`config.mk`:
```
export PLATFORM = asap7
export DESIGN_NAME = gt_comma_aligner_mlane
export DESIGN_NICKNAME = d
export VERILOG_FILES = /design/src/rtl/gt_align_pkg.sv /design/src/rtl/bit_synchronizer.sv /design/src/rtl/comma_align_lane.sv /design/src/rtl/gt_comma_aligner_mlane.sv
export SDC_FILE = /design/constraint.sdc
export NUM_CORES = 1
export LEC_CHECK = 0
export BUFFER_PORTS_ARGS = -buffer_cell BUFx2_ASAP7_75t_R
export CELL_PAD_IN_SITES_DETAIL_PLACEMENT = 1
export CELL_PAD_IN_SITES_GLOBAL_PLACEMENT = 1
export CORE_UTILIZATION = 45
export CORNER = BC
export CTS_BUF_LIST = BUFx8_ASAP7_75t_R
export DETAILED_ROUTE_END_ITERATION = 8
export PLACE_DENSITY_LB_ADDON = 0.1
export SYNTH_ARGS = -nofsm -noshare
export SYNTH_HDL_FRONTEND = slang
export SYNTH_HIERARCHICAL = 1
export SYNTH_MINIMUM_KEEP_SIZE = 0
export SYNTH_SLANG_ARGS = --single-unit
export TNS_END_PERCENT = 50
```
`constraint.sdc`:
```
# times in ps, capacitances in fF
create_clock -name rxusrclk2 -period 251 [get_ports rxusrclk2]
set_input_delay 50.2 -clock rxusrclk2 [delete_from_list [all_inputs] [get_ports rxusrclk2]]
set_output_delay 50.2 -clock rxusrclk2 [all_outputs]
set_load 2 [all_outputs]
```
`src/rtl/gt_align_pkg.sv`:
```
// Shared types and constants for the multi-lane 8b10b comma aligner.
//   lane_state_t      : per-lane alignment FSM states
//   COMMA_BYTE0_MASK  : rxctrl2 pattern for "comma in byte 0 only"
//   slip_modulus()    : number of distinct bitslip positions for a given
//                       RX data width (10 bits per 8b10b byte)
package gt_align_pkg;

    typedef enum logic [2:0] {
        WAIT_LOCK = 3'd0,
        SEARCH    = 3'd1,
        SLIP      = 3'd2,
        SLIP_WAIT = 3'd3,
        LOCKED    = 3'd4
    } lane_state_t;

    localparam int COMMA_BYTE0_MASK = 1;

    function automatic int slip_modulus(input int bytes);
        return 10 * bytes;
    endfunction

endpackage

```
`src/rtl/bit_synchronizer.sv`:
```
// Multi-flop synchroniser for a single asynchronous level signal.
// Ports:
//   clk  in  destination clock
//   rst  in  synchronous, active-high reset (clears the chain to 0)
//   d    in  asynchronous input level
//   q    out synchronised level, STAGES cycles of latency
module bit_synchronizer #(
    parameter int STAGES = 2
) (
    input  logic clk,
    input  logic rst,
    input  logic d,
    output logic q
);

    logic [STAGES-1:0] sync;

    always_ff @(posedge clk) begin
        if (rst) begin
            sync <= '0;
        end else begin
            sync <= {sync[STAGES-2:0], d};
        end
    end

    assign q = sync[STAGES-1];

endmodule

```
`src/rtl/comma_align_lane.sv`:
```
// One lane of the comma aligner: CDR-lock synchroniser, alignment FSM,
// timeout / comma / error / guard counters and the slip position counter.
// Ports:
//   rxusrclk2    in  RX user clock
//   rst          in  synchronous, active-high reset
//   rxcdrlock    in  asynchronous CDR lock for this lane
//   ctrl1/2/3    in  per-byte disparity error / comma / not-in-table
//   bitslip_rdy  in  slip path ready; qualifies commas
//   bitslip      out one-cycle slip request (high while in SLIP)
//   aligned      out lane is in LOCKED
//   align_fail   out one-cycle pulse when slip_cnt wraps to 0
//   slip_cnt     out current slip position, modulo 10*BYTES
//   state        out FSM state, for debug and checker binding
//
// bitslip_rdy is a level qualifier, not a handshake: a byte-0 comma seen
// while it is low is neither counted nor treated as an error.
module comma_align_lane import gt_align_pkg::*; #(
    parameter int BYTES            = 2,
    parameter int TIMEOUT_CYCLES   = 65535,
    parameter int LOCK_COMMAS      = 15,
    parameter int UNLOCK_ERRS      = 4,
    parameter int SLIP_WAIT_CYCLES = 32
) (
    input  logic              rxusrclk2,
    input  logic              rst,
    input  logic              rxcdrlock,
    input  logic [BYTES-1:0]  ctrl1,
    input  logic [BYTES-1:0]  ctrl2,
    input  logic [BYTES-1:0]  ctrl3,
    input  logic              bitslip_rdy,
    output logic              bitslip,
    output logic              aligned,
    output logic              align_fail,
    output logic [7:0]        slip_cnt,
    output lane_state_t       state
);

    localparam int TW = $clog2(TIMEOUT_CYCLES + 1);
    localparam int CW = $clog2(LOCK_COMMAS + 1);
    localparam int EW = $clog2(UNLOCK_ERRS + 1);
    localparam int WW = $clog2(SLIP_WAIT_CYCLES + 1);

    localparam logic [TW-1:0]    TIMEOUT_LAST = TW'(TIMEOUT_CYCLES - 1);
    localparam logic [CW-1:0]    LOCK_TARGET  = CW'(LOCK_COMMAS);
    localparam logic [EW-1:0]    ERR_LIMIT    = EW'(UNLOCK_ERRS);
    localparam logic [WW-1:0]    WAIT_LAST    = WW'(SLIP_WAIT_CYCLES - 1);
    localparam logic [7:0]       SLIP_LAST    = 8'(slip_modulus(BYTES) - 1);
    localparam logic [BYTES-1:0] COMMA0       = BYTES'(COMMA_BYTE0_MASK);

    logic lock_s;
    logic is_comma0, misaligned, err, good;

    lane_state_t   state_n;
    logic [TW-1:0] timeout_cnt, timeout_n;
    logic [CW-1:0] comma_cnt, comma_n;
    logic [EW-1:0] err_cnt, err_n;
    logic [WW-1:0] wait_cnt, wait_n;
    logic [7:0]    slip_n;
    logic          fail_n;

    bit_synchronizer #(.STAGES(2)) u_lock_sync (
        .clk (rxusrclk2),
        .rst (rst),
        .d   (rxcdrlock),
        .q   (lock_s)
    );

    // A comma in any byte other than byte 0 means the word boundary is off,
    // so it is folded into the error term; error wins over a coincident comma.
    assign is_comma0  = (ctrl2 == COMMA0);
    assign misaligned = (|ctrl2) && !is_comma0;
    assign err        = (|ctrl1) || (|ctrl3) || misaligned;
    assign good       = is_comma0 && bitslip_rdy && !err;

    always_comb begin
        state_n   = state;
        timeout_n = timeout_cnt;
        comma_n   = comma_cnt;
        err_n     = err_cnt;
        wait_n    = wait_cnt;
        slip_n    = slip_cnt;
        fail_n    = 1'b0;

        if (!lock_s) begin
            // Lock loss overrides everything; slip position is kept.
            state_n   = WAIT_LOCK;
            timeout_n = '0;
            comma_n   = '0;
            err_n     = '0;
            wait_n    = '0;
        end else begin
            case (state)
                WAIT_LOCK: begin
                    state_n   = SEARCH;
                    timeout_n = '0;
                    comma_n   = '0;
                    err_n     = '0;
                end
                SEARCH: begin
                    if (err) begin
                        comma_n   = '0;
                        timeout_n = timeout_cnt + 1'b1;
                    end else if (good) begin
                        comma_n   = (comma_cnt < LOCK_TARGET) ? comma_cnt + 1'b1 : comma_cnt;
                        timeout_n = '0;
                    end else begin
                        timeout_n = timeout_cnt + 1'b1;
                    end

                    if (good && comma_n == LOCK_TARGET) begin
                        state_n   = LOCKED;
                        comma_n   = '0;
                        err_n     = '0;
                        timeout_n = '0;
                    end else if (!good && timeout_cnt == TIMEOUT_LAST) begin
                        // slip_cnt/align_fail update together with bitslip
                        state_n   = SLIP;
                        timeout_n = '0;
                        comma_n   = '0;
                        slip_n    = (slip_cnt == SLIP_LAST) ? 8'd0 : slip_cnt + 8'd1;
                        fail_n    = (slip_cnt == SLIP_LAST);
                    end
                end
                SLIP: begin
                    state_n = SLIP_WAIT;
                    wait_n  = '0;
                end
                SLIP_WAIT: begin
                    // Data is unstable right after a slip; ignore ctrl inputs.
                    if (wait_cnt == WAIT_LAST) begin
                        state_n   = SEARCH;
                        wait_n    = '0;
                        timeout_n = '0;
                        comma_n   = '0;
                        err_n     = '0;
                    end else begin
                        wait_n = wait_cnt + 1'b1;
                    end
                end
                LOCKED: begin
                    if (err) begin
                        err_n     = (err_cnt == ERR_LIMIT) ? err_cnt : err_cnt + 1'b1;
                        timeout_n = timeout_cnt + 1'b1;
                    end else if (good) begin
                        err_n     = '0;
                        timeout_n = '0;
                    end else begin
                        timeout_n = timeout_cnt + 1'b1;
                    end

                    if (err_n == ERR_LIMIT || (!good && timeout_cnt == TIMEOUT_LAST)) begin
                        state_n   = SEARCH;
                        timeout_n = '0;
                        comma_n   = '0;
                        err_n     = '0;
                    end
                end
                default: begin
                    state_n = WAIT_LOCK;
                end
            endcase
        end
    end

    always_ff @(posedge rxusrclk2) begin
        if (rst) begin
            state       <= WAIT_LOCK;
            timeout_cnt <= '0;
            comma_cnt   <= '0;
            err_cnt     <= '0;
            wait_cnt    <= '0;
            slip_cnt    <= '0;
            bitslip     <= 1'b0;
            aligned     <= 1'b0;
            align_fail  <= 1'b0;
        end else begin
            state       <= state_n;
            timeout_cnt <= timeout_n;
            comma_cnt   <= comma_n;
            err_cnt     <= err_n;
            wait_cnt    <= wait_n;
            slip_cnt    <= slip_n;
            bitslip     <= (state_n == SLIP);
            aligned     <= (state_n == LOCKED);
            align_fail  <= fail_n;
        end
    end

endmodule

```
`src/rtl/gt_comma_aligner_mlane.sv`:
```
// Multi-lane comma alignment controller for GTH/GTY receivers running 8b10b
// with the transceiver's internal comma aligner disabled. Slices the lane-major
// RX PCS status buses, runs one comma_align_lane per lane and reduces the
// per-lane aligned flags.
// Ports:
//   rxusrclk2, rst                      clock, synchronous active-high reset
//   rxcdrlock[NUM_LANES]                per-lane async CDR lock
//   rxctrl1/2/3[NUM_LANES*BYTES]        per-byte status, lane-major
//   bitslip_rdy[NUM_LANES]              per-lane slip path ready
//   bitslip, aligned, align_fail        per-lane outputs
//   all_aligned                         registered AND of aligned
//   slip_cnt[NUM_LANES*8]               per-lane slip position
//   rxcommadeten..rx8b10ben             static transceiver configuration
//   lane_state[NUM_LANES]               per-lane FSM state (debug)
module gt_comma_aligner_mlane import gt_align_pkg::*; #(
    parameter int NUM_LANES        = 4,
    parameter int BYTES            = 2,
    parameter int TIMEOUT_CYCLES   = 65535,
    parameter int LOCK_COMMAS      = 15,
    parameter int UNLOCK_ERRS      = 4,
    parameter int SLIP_WAIT_CYCLES = 32
) (
    input  logic                        rxusrclk2,
    input  logic                        rst,
    input  logic [NUM_LANES-1:0]        rxcdrlock,
    input  logic [NUM_LANES*BYTES-1:0]  rxctrl1,
    input  logic [NUM_LANES*BYTES-1:0]  rxctrl2,
    input  logic [NUM_LANES*BYTES-1:0]  rxctrl3,
    input  logic [NUM_LANES-1:0]        bitslip_rdy,
    output logic [NUM_LANES-1:0]        bitslip,
    output logic [NUM_LANES-1:0]        aligned,
    output logic                        all_aligned,
    output logic [NUM_LANES*8-1:0]      slip_cnt,
    output logic [NUM_LANES-1:0]        align_fail,
    output logic                        rxcommadeten,
    output logic                        rxmcommaalignen,
    output logic                        rxpcommaalignen,
    output logic                        rx8b10ben,
    output lane_state_t [NUM_LANES-1:0] lane_state
);

    for (genvar l = 0; l < NUM_LANES; l++) begin : g_lane
        comma_align_lane #(
            .BYTES            (BYTES),
            .TIMEOUT_CYCLES   (TIMEOUT_CYCLES),
            .LOCK_COMMAS      (LOCK_COMMAS),
            .UNLOCK_ERRS      (UNLOCK_ERRS),
            .SLIP_WAIT_CYCLES (SLIP_WAIT_CYCLES)
        ) u_lane (
            .rxusrclk2   (rxusrclk2),
            .rst         (rst),
            .rxcdrlock   (rxcdrlock[l]),
            .ctrl1       (rxctrl1[l*BYTES +: BYTES]),
            .ctrl2       (rxctrl2[l*BYTES +: BYTES]),
            .ctrl3       (rxctrl3[l*BYTES +: BYTES]),
            .bitslip_rdy (bitslip_rdy[l]),
            .bitslip     (bitslip[l]),
            .aligned     (aligned[l]),
            .align_fail  (align_fail[l]),
            .slip_cnt    (slip_cnt[l*8 +: 8]),
            .state       (lane_state[l])
        );
    end

    always_ff @(posedge rxusrclk2) begin
        if (rst) begin
            all_aligned <= 1'b0;
        end else begin
            all_aligned <= &aligned;
        end
    end

    // Comma detection stays on for rxctrl2; alignment is done here via bitslip.
    assign rxcommadeten    = 1'b1;
    assign rxmcommaalignen = 1'b0;
    assign rxpcommaalignen = 1'b0;
    assign rx8b10ben       = 1'b1;

endmodule
```
# ---- Word level (Yosys, flattened, before mapping)
# Index checks and enable logic that the tools add are counted.
dict set report word_totals {
  register_bits 181
  latch_bits 0
  ram_bits 0
  rom_bits 0
  in_bits 34
  output_inout_bits 61
  wordCells 378
  n_memories 0
}
dict set report classes {
  n_addsub 20
  multipliers 0
  div 0
  magnitude_cmp 4
  eq_ne 64
  shifts 0
  muxes 140
  n_bitwise 16
  n_reduce_logical 93
}
# cell n
set ops {}
lappend ops {{two-way mux 16 bit} 24}
lappend ops {{case mux 16 bit (4 select lines)} 4}
lappend ops {{two-way mux 3 bit} 52}
lappend ops {{two-way mux 4 bit} 36}
lappend ops {{adder 16 x 1 -> 16 bit, second input constant} 4}
lappend ops {{== test 16 bit, second input constant} 4}
lappend ops {{case mux 4 bit (4 select lines)} 4}
lappend ops {{case mux 3 bit (5 select lines)} 4}
lappend ops {{== test 3 bit, second input constant} 16}
lappend ops {{case mux 3 bit (4 select lines)} 4}
lappend ops {{case mux 6 bit (2 select lines)} 4}
lappend ops {{== test 3 x 2 -> 1 bit, second input constant} 12}
lappend ops {{adder 8 x 1 -> 8 bit, second input constant} 4}
lappend ops {{== test 8 x 5 -> 1 bit, second input constant} 4}
lappend ops {{two-way mux 8 bit} 4}
lappend ops {{OR reduction 2 bit} 16}
lappend ops {{adder 6 x 1 -> 6 bit, second input constant} 4}
lappend ops {{== test 6 x 5 -> 1 bit, second input constant} 4}
lappend ops {{two-way mux 6 bit} 4}
lappend ops {{inequality test 2 x 1 -> 1 bit, second input constant} 12}
lappend ops {{AND reduction 3 bit} 8}
lappend ops {{logical AND 1 bit} 20}
lappend ops {{AND reduction 4 bit} 5}
lappend ops {{OR reduction 5 bit} 4}
lappend ops {{13 further kinds} 80}

# ---- Longest topological paths before layout
# Gate-level depths: netlist (run 1).
dict set report depth {
  ltp_word 16
  ltp_mapped 8
  mapped_depth_nobuf 6
}

# ---- By module
# Netlist (run 1), hierarchy kept.
# mod n_inst cells_each area_per_inst_um2 seq_area_each_um2
set modules_own_cells {}
lappend modules_own_cells {{comma_align_lane at g_lane[1].u_lane ...} 2 255 32.586 12.247}
lappend modules_own_cells {{comma_align_lane at g_lane[0].u_lane} 1 315 38.914 12.247}
lappend modules_own_cells {{comma_align_lane at g_lane[3].u_lane} 1 287 36.217 12.247}
lappend modules_own_cells {bit_synchronizer 4 6 0.919 0.583}
lappend modules_own_cells {gt_comma_aligner_mlane 1 10 1.064 0.292}

# ---- Worst setup path after synthesis (run 1)
# Ideal clock, no wire load.
dict set report synth_timing {
  path_type {reg2reg}
  startpoint {register g_lane[1].u_lane.wait_cnt[1]}
  endpoint {register g_lane[1].u_lane.timeout_cnt[11]}
  setup_ps 15.2
  arrival_time_ps 225.4
  t_required_ps 235.8
  slack_ps 10.4
  stages_incl_launch_ff 8
  path_buffers 1
  period_less_slack_ps 240.6
  cell_sequence {DFFHQNx1 -> OR3x2 -> OR5x1 -> AO221x2 -> BUFx6f -> OR5x1 -> NAND2x1 -> AND3x2}
}
dict set report synth_between {
  elab_chain_cells 3
}
# item line
set synth_lines {}
lappend synth_lines {{from (decl)} comma_align_lane.sv:57} ;# logic [WW-1:0] wait_cnt, wait_n;
lappend synth_lines {{from (signal assigned)} comma_align_lane.sv:181} ;# wait_cnt <= wait_n;
lappend synth_lines {{== test 6 x 5 -> 1 bit} comma_align_lane.sv:130} ;# if (wait_cnt == WAIT_LAST) begin
lappend synth_lines {{inequality test 2 x 1 -> 1 bit (no source line)} n/a}
lappend synth_lines {{AND reduction 2 bit (no source line)} n/a}
lappend synth_lines {{to (signal assigned)} comma_align_lane.sv:178} ;# timeout_cnt <= timeout_n;
lappend synth_lines {{to (decl)} comma_align_lane.sv:54} ;# logic [TW-1:0] timeout_cnt, timeout_n;
# Every way passes these cells.
# A chain may end at the register's enable or synchronous reset.

# ---- Worst setup path in the final report (run 1)
dict set report layout_timing {
  startpoint {register g_lane[2].u_lane.wait_cnt[0]}
  endpoint {register g_lane[2].u_lane.timeout_cnt[13]}
}
dict set report layout_between {
  elab_chain_cells 3
}
# item line
set layout_lines {}
lappend layout_lines {{from (decl)} comma_align_lane.sv:57}
lappend layout_lines {{from (signal assigned)} comma_align_lane.sv:181}
lappend layout_lines {{== test 6 x 5 -> 1 bit} comma_align_lane.sv:130}
lappend layout_lines {{inequality test 2 x 1 -> 1 bit (no source line)} n/a}
lappend layout_lines {{AND reduction 2 bit (no source line)} n/a}
lappend layout_lines {{to (signal assigned)} comma_align_lane.sv:178}
lappend layout_lines {{to (decl)} comma_align_lane.sv:54}
# Every way passes these cells.

==> results of run 1 <==
[power breakdown]
part	total, uW	internal (uW)	leakage [uW]	switching, uW
Combinational	70.6	29.6	0.0764	40.9
Sequential	1070	1060	0.0292	2.54
Clock	776	354	0.00354	422
Total	1910	1450	0.109	465
[flip-flops by register name, summed over array words and instances, names as in the netlist]
register	flops
all_aligned	1
g_lane.u_lane/align_fail	4
g_lane.u_lane/aligned	4
g_lane.u_lane/bitslip	4
g_lane.u_lane/comma_cnt	16
g_lane.u_lane/err_cnt	12
g_lane.u_lane/slip_cnt	32
g_lane.u_lane/state	8
g_lane.u_lane/timeout_cnt	64
g_lane.u_lane/u_lock_sync/sync	8
g_lane.u_lane/wait_cnt	24
[layout make-up]
cell class	instances	area, sq um
Clock buffer	18	3.149
Clock inverter	14	1.123
Fill cell	2218	156.9
Inverter	142	6.430
Multi-Input combinational cell	781	82.65
Sequential cell	177	51.61
Tap cell	132	3.849
Tie cell	4	0.1750
Timing Repair Buffer	158	12.63
[worst paths after layout]
path / slack, ps / endpoint / cells after the start
min reg2reg: 31 / g_lane[1].u_lane/u_lock_sync/sync[1] / 1
min: 12 / g_lane[1].u_lane/u_lock_sync/sync[0] / 2
max: 11 / g_lane[2].u_lane/timeout_cnt[13] / 6
max reg2reg: 11 / g_lane[2].u_lane/timeout_cnt[13] / 6
[worst max-delay path, stage by stage, from the launching register on]
cell and delay, ps:
DFFHQNx1 46, OR3x2 30, OR5x1 38, AO221x2 38, OR3x4 39, XOR2x2 26
AND2x4 13
[logic make-up after synthesis]
kind of cell,share of synthesized area [%]
DFF,35.59
other,0.06031
AOI/OAI and AO/OA,20.61
xor gates and xnor gates,2.815
buffers and inverters,7.368
and+or+nand+nor,33.56
[layout by cell type (no fill, tap or decap), types with 6 or more instances in the layout]
cell type / count
AND2x2: 39
AND2x4: 14
AND3x1: 77
AND3x2: 10
AND4x1: 34
AND5x1: 15
AO21x1: 52
AO31x2: 9
AO32x1: 12
AOI211x1: 12
AOI21x1: 20
BUFx2: 90
BUFx3: 66
BUFx8: 18
DFFHQNx1: 177
INVx1: 129
INVx2: 18
NAND2x1: 42
NOR2x1: 71
NOR3x1: 7
OA211x2: 35
OA21x2: 70
OAI21x1: 27
OR2x2: 27
OR3x1: 70
OR3x2: 7
OR3x4: 9
OR4x1: 37
OR4x2: 6
OR5x1: 25
XNOR2x2: 8
XOR2x2: 12
[synth_stat cells, drive strengths merged (16+ instances only)]
library cell,n
AND3,87
OR3,86
AO21,55
AND4,35
BUF,44
OAI21,27
OR4,43
OA21,70
INV,142
OR5,25
OA211,35
DFFHQN,177
AND2,53
OR2,31
AND5,16
AOI21,20
NOR2,71
NAND2,43
[per-stage QoR]
| stage | total power, uW | setup TNS, ps | instances |
|---|---|---|---|
| 2_1_floorplan | 1144 | 0 | 1148 |
| 3_3_place_gp | 1174 | -24.58 | 1394 |
| 3_5_place_dp | 1174 | -39.17 | 1394 |
| 4_1_cts | 1927 | 0 | 1426 |
| 5_1_grt | 1957 | 0 | 1426 |
| 6_report | 1913 | 0 | 1426 |
[per-layer routing]
layer  part of all wire (%)  up-vias  track usage (%)
M1                        -     4337                -
M2                       43     5882            21.26
M3                       49      357            18.90
M4                      5.4       93            2.461
M5                      2.5        0            2.286
M6                        0        0                0
M7                        0        -                0
==> results.json, run 1 <==
{
  "status": "complete, no violations",
  "min_path_type": "input port to flip-flop",
  "critPathLaunch": "g_lane[2].u_lane/wait_cnt[0]",
  "ys_types": 49,
  "clock_latency_ps": 50,
  "power_density_nw_per_um2": 11830,
  "start_kind": "flip-flop",
  "cts_setup_buffers": 0,
  "finalMaxSlewViolations": 0,
  "wl_m3_um": 1500,
  "clk_pin_slew_ps": 16,
  "setup_ws_ps": 10.97,
  "pre_cts_slack_ps": -5.907,
  "avgRoutedWirePerCell_um": 2.135,
  "dpl_cell_area_sq_um": 157.3,
  "yosysWarnings": 40,
  "first_pass_iters": 4,
  "maxCapViolCount": 0,
  "core.rowCount": 66,
  "totalWireLength_um": 3045,
  "diodes": 0,
  "syn_avg_cell_area_sq_um": 0.1266,
  "ys_ff_latch": 177,
  "fin_worst_skew_ps": 4.175,
  "holdWs_ps": 11.66,
  "drtAntennaViolNets": 0,
  "cts_buffers": 17,
  "required_ps": 292,
  "post_route_cells_drive_above_1_share_pct": 36.17,
  "cp_max_fo": 11,
  "first_global_vias": 10380,
  "rsz0062_at_grt": "no",
  "finish.net_count": 1315,
  "crit_type": "flip-flop to flip-flop",
  "h-tree-depth": 4,
  "gr-usage-all-layers_pct": 9.241,
  "yosysTopAreaCell": "DFFHQNx1",
  "gp_congestion": 0.5697,
  "slew_headroom_pct": 75.52,
  "dr_wl_m4_um": 163,
  "die-area_sq_um": 398.1,
  "die_height_um": 19.95,
  "synth.top_cell.area_share_pct": 35.59,
  "fp.dieW_um": 19.95,
  "grt_max_degree": 23,
  "area_delta_synth_final_pct": 11.43,
  "ctsHoldBuffers": 0,
  "vias": 10669,
  "min_period_over_period_pct": 95.63,
  "grt_first_pass_wirelength_um": 4944,
  "via_per_inst": 7.482,
  "drtIter0Drc": 224,
  "start_util_pct": 45.54,
  "setup_viol": 0,
  "drc": 0,
  "final_cell_area_sq_um": 161.6,
  "tightest_slew_ps": 78.35,
  "dp_hpwl_um": 2313,
  "drt-m2-wl_um": 1303,
  "synthCells": 1146,
  "syn_area_sq_um": 145.0,
  "synthFlopType": "DFFHQNx1",
  "clockBufferDepth": 2,
  "boundaryPins": 95,
  "hold_start": "rxcdrlock[1]",
  "cts.sinks": 177,
  "ctsResizeCount": 0,
  "fin_crit_ps": 240.0,
  "grt_overflow": 0,
  "hold_viol_final": 0,
  "root_buffer": "BUFx8",
  "final_core_util_pct": 50.74,
  "worstPathArrival_ps": 281,
  "power_leakage_uw": 0.1091,
  "cts_tree": "done",
  "design.core.area_sq_um": 318.5,
  "setup.worst_path.end_class": "flip-flop",
  "fmax_ghz": 4.166,
  "ys_top_cells_by_area": "DFFHQNx1, OA21x2, AND3x1",
  "async_reset_ff_share_pct": 0,
  "io_buffers": 90,
  "reg2reg_from": "g_lane[2].u_lane/wait_cnt[0]",
  "seq_area_frac_synth_pct": 35.59,
  "vdd_drop_max_uv": 4869
}
(Power assumes the default switching activity.)
==> inputs of run 2 (changes only) <==
- CELL_PAD_IN_SITES_GLOBAL_PLACEMENT: 1 -> 2
- CORE_UTILIZATION: 45 -> 40
- SYNTH_HIERARCHICAL: 1 -> not set
- SYNTH_MINIMUM_KEEP_SIZE: 0 -> not set
==> results.json, run 2 <==
{
  "synthCells": 1099,
  "avgRoutedWirePerCell_um": 1.956,
  "largest_register": "g_lane.u_lane.timeout_cnt",
  "critPathMostFrequentCell": "OR5x1",
  "maxCapViolCount": 0,
  "final_cell_mix": "DFFHQNx1, INVx1, BUFx3",
  "cpLargestDelayFamily": "simple AND/OR/NAND/NOR gates",
  "grt_max_degree": 21,
  "dp_hpwl_um": 2074,
  "required_ps": 297,
  "synthTopCellsByCount": "DFFHQNx1, INVx1, AND3x1",
  "syn_avg_cell_area_sq_um": 0.1247,
  "clockBufferDepth": 2,
  "die_height_um": 20.51,
  "clock_latency_ps": 50,
  "grt_overflow": 0,
  "cp_slowest_cell": "DFFHQNx1",
  "power_density_nw_per_um2": 12070,
  "start_util_pct": 40.42,
  "setup_viol": 0,
  "via_per_inst": 7.037,
  "ys_top_cells_by_area": "DFFHQNx1, AND3x1, AND2x2",
  "cp_max_fo": 16,
  "p_int_uw": 1453,
  "status": "complete, no violations",
  "drc": 0,
  "design.core.area_sq_um": 339.1,
  "fin_crit_ps": 245.7,
  "finish.net_count": 1282,
  "cp.buffers_inverters": 1,
  "holdWs_ps": 11.32,
  "ys_types": 38,
  "drtAntennaViolNets": 0,
  "first_pass_iters": 3,
  "die-area_sq_um": 420.6,
  "power_leakage_uw": 0.1080,
  "h-tree-depth": 4,
  "yosysTopAreaCell": "DFFHQNx1",
  "fin_worst_skew_ps": 4.624,
  "first_global_vias": 9646,
  "tightest_slew_ps": 68.70,
  "holdPathStages": 2,
  "root_buffer": "BUFx8",
  "crit_type": "flip-flop to flip-flop",
  "post_route_cells_drive_above_1_share_pct": 35.53,
  "cp_cell_sequence": "OR5x1 > OR5x1 > BUFx3 > OR3x1 > OA211x2 > OA21x2 > AND2x2",
  "critical-path-max-stage-delay_ps": 39,
  "async_reset_ff_share_pct": 0,
  "top_regs": "g_lane.u_lane.timeout_cnt (64), g_lane.u_lane.slip_cnt (32), g_lane.u_lane.wait_cnt (24)",
  "boundaryPins": 95,
  "clkPwrFrac_pct": 40.5,
  "synthFlopType": "DFFHQNx1",
  "gp_congestion": 0.5406,
  "pre_cts_slack_ps": -3.224,
  "reg2reg_depth": 7,
  "ys_ff_latch": 177,
  "grt_first_pass_wirelength_um": 4532,
  "finalMaxSlewViolations": 0,
  "p_sw_share_pct": 23.04,
  "setup_tns_ps": 0,
  "largest_reg_flops": 64,
  "syn_area_sq_um": 137.0,
  "area_delta_synth_final_pct": 14.18,
  "yosysWarnings": 1,
  "synthMostInstantiatedCell": "DFFHQNx1",
  "clk_pin_slew_ps": 18,
  "cp_num_cells": 7,
  "setup_ws_ps": 5.303,
  "min_path_type": "input port to flip-flop",
  "seq_area_frac_synth_pct": 37.66,
  "vias": 9830,
  "mostFrequentLayoutCell": "DFFHQNx1",
  "cts_buffers": 17,
  "min_period_over_period_pct": 97.89,
  "pwr-share-comb_pct": 3.0,
  "io_buffers": 90,
  "synth.top_cell.area_share_pct": 37.66,
  "fmax_ghz": 4.070,
  "vdd_drop_max_uv": 4658,
  "worstPathArrival_ps": 292,
  "p_sw_uw": 435.1,
  "rsz0062_at_grt": "no",
  "drtIter0Drc": 232,
  "core.rowCount": 68,
  "totalWireLength_um": 2732,
  "pwr-share-seq_pct": 56.5,
  "start_kind": "flip-flop",
  "slew_headroom_pct": 78.53,
  "gr-usage-all-layers_pct": 8.167,
  "cts.sinks": 177,
  "diodes": 0,
  "cts_tree": "done",
  "hold_viol_final": 0,
  "setup.worst_path.end_class": "flip-flop",
  "fp.dieW_um": 20.51
}
==> run 2: changes by cell type after synthesis, moves of 13 or more <==
cell | before | now
BUFx2 | 22 | 67
AND2x2 | 39 | 81
AND4x1 | 34 | 6
OA21x2 | 70 | 45
NOR2x1 | 71 | 50
OA211x2 | 35 | 17
NAND2x1 | 42 | 59
INVx2 | 15 | 0
OR5x1 | 25 | 40
AND2x4 | 14 | 1
==> run 2: power by group through the flow <==
stage	clock, uW	combinational [uW]	sequential (uW)
6_report	764	56.7	1070
5_1_grt	808	60.0	1070
4_1_cts	781	57.5	1070
3_5_place_dp	0	57.4	1100
3_3_place_gp	0	57.3	1100
2_1_floorplan	0	37.2	1100
==> run 2: worst paths after layout <==
path | slack [ps] | from | to
hold reg to reg | 33 | g_lane[3].u_lane.u_lock_sync.sync[0] | g_lane[3].u_lane.u_lock_sync.sync[1]
hold / removal | 11 | rxcdrlock[2] | g_lane[2].u_lane.u_lock_sync.sync[0]
setup / recovery | 5 | g_lane[2].u_lane.timeout_cnt[11] | g_lane[2].u_lane.timeout_cnt[10]
setup reg to reg | 5 | g_lane[2].u_lane.timeout_cnt[11] | g_lane[2].u_lane.timeout_cnt[10]
==> run 2: final cells by class <==
cell class,instances,area (sq um)
fillers,2253,182.6
well taps,136,3.966
clock inverters,13,0.8748
repair buffers,197,16.21
clock buffers,19,3.324
multi-input cells,734,75.19
flip-flops and latches,177,51.61
tie cells,4,0.1750
inverters,117,5.118
==> run 2: cells by family after synthesis <==
group	after synthesis	synth area share, %
AND/OR/NAND/NOR	482	33.00
AO/OA/AOI/OAI	213	17.17
buffers and inverters	186	7.511
flip-flops	177	37.66
XOR/XNOR	39	4.586
other	2	0.06384
==> run 2: timing repair <==
item	CTS	global route
hold endpoints to repair	0	0
gates resized for setup	0	1
setup buffers	0	1
setup endpoints to repair	0	5
hold buffers	0	0
==> run 2: per-stage QoR <==
step	util (%)	instances	total power [uW]	cell area, sq um
4_1_cts	46.12	1396	1907	156.4
3_3_place_gp	44.88	1364	1161	152.2
5_1_grt	46.15	1397	1934	156.5
6_report	46.15	1397	1889	156.5
2_1_floorplan	-	1101	1139	137.3
3_5_place_dp	44.88	1364	1161	152.2
==> run 2: metal layers <==
layer  vias to the layer above  wire [um]  global-route usage, %
M1                        4093          -                      -
M2                        5424       1191                  18.68
M3                         247       1342                  16.71
M4                          66        135                  2.277
M5                           0         62                  1.952
M6                           0          0                      0
M7                           -          0                      0
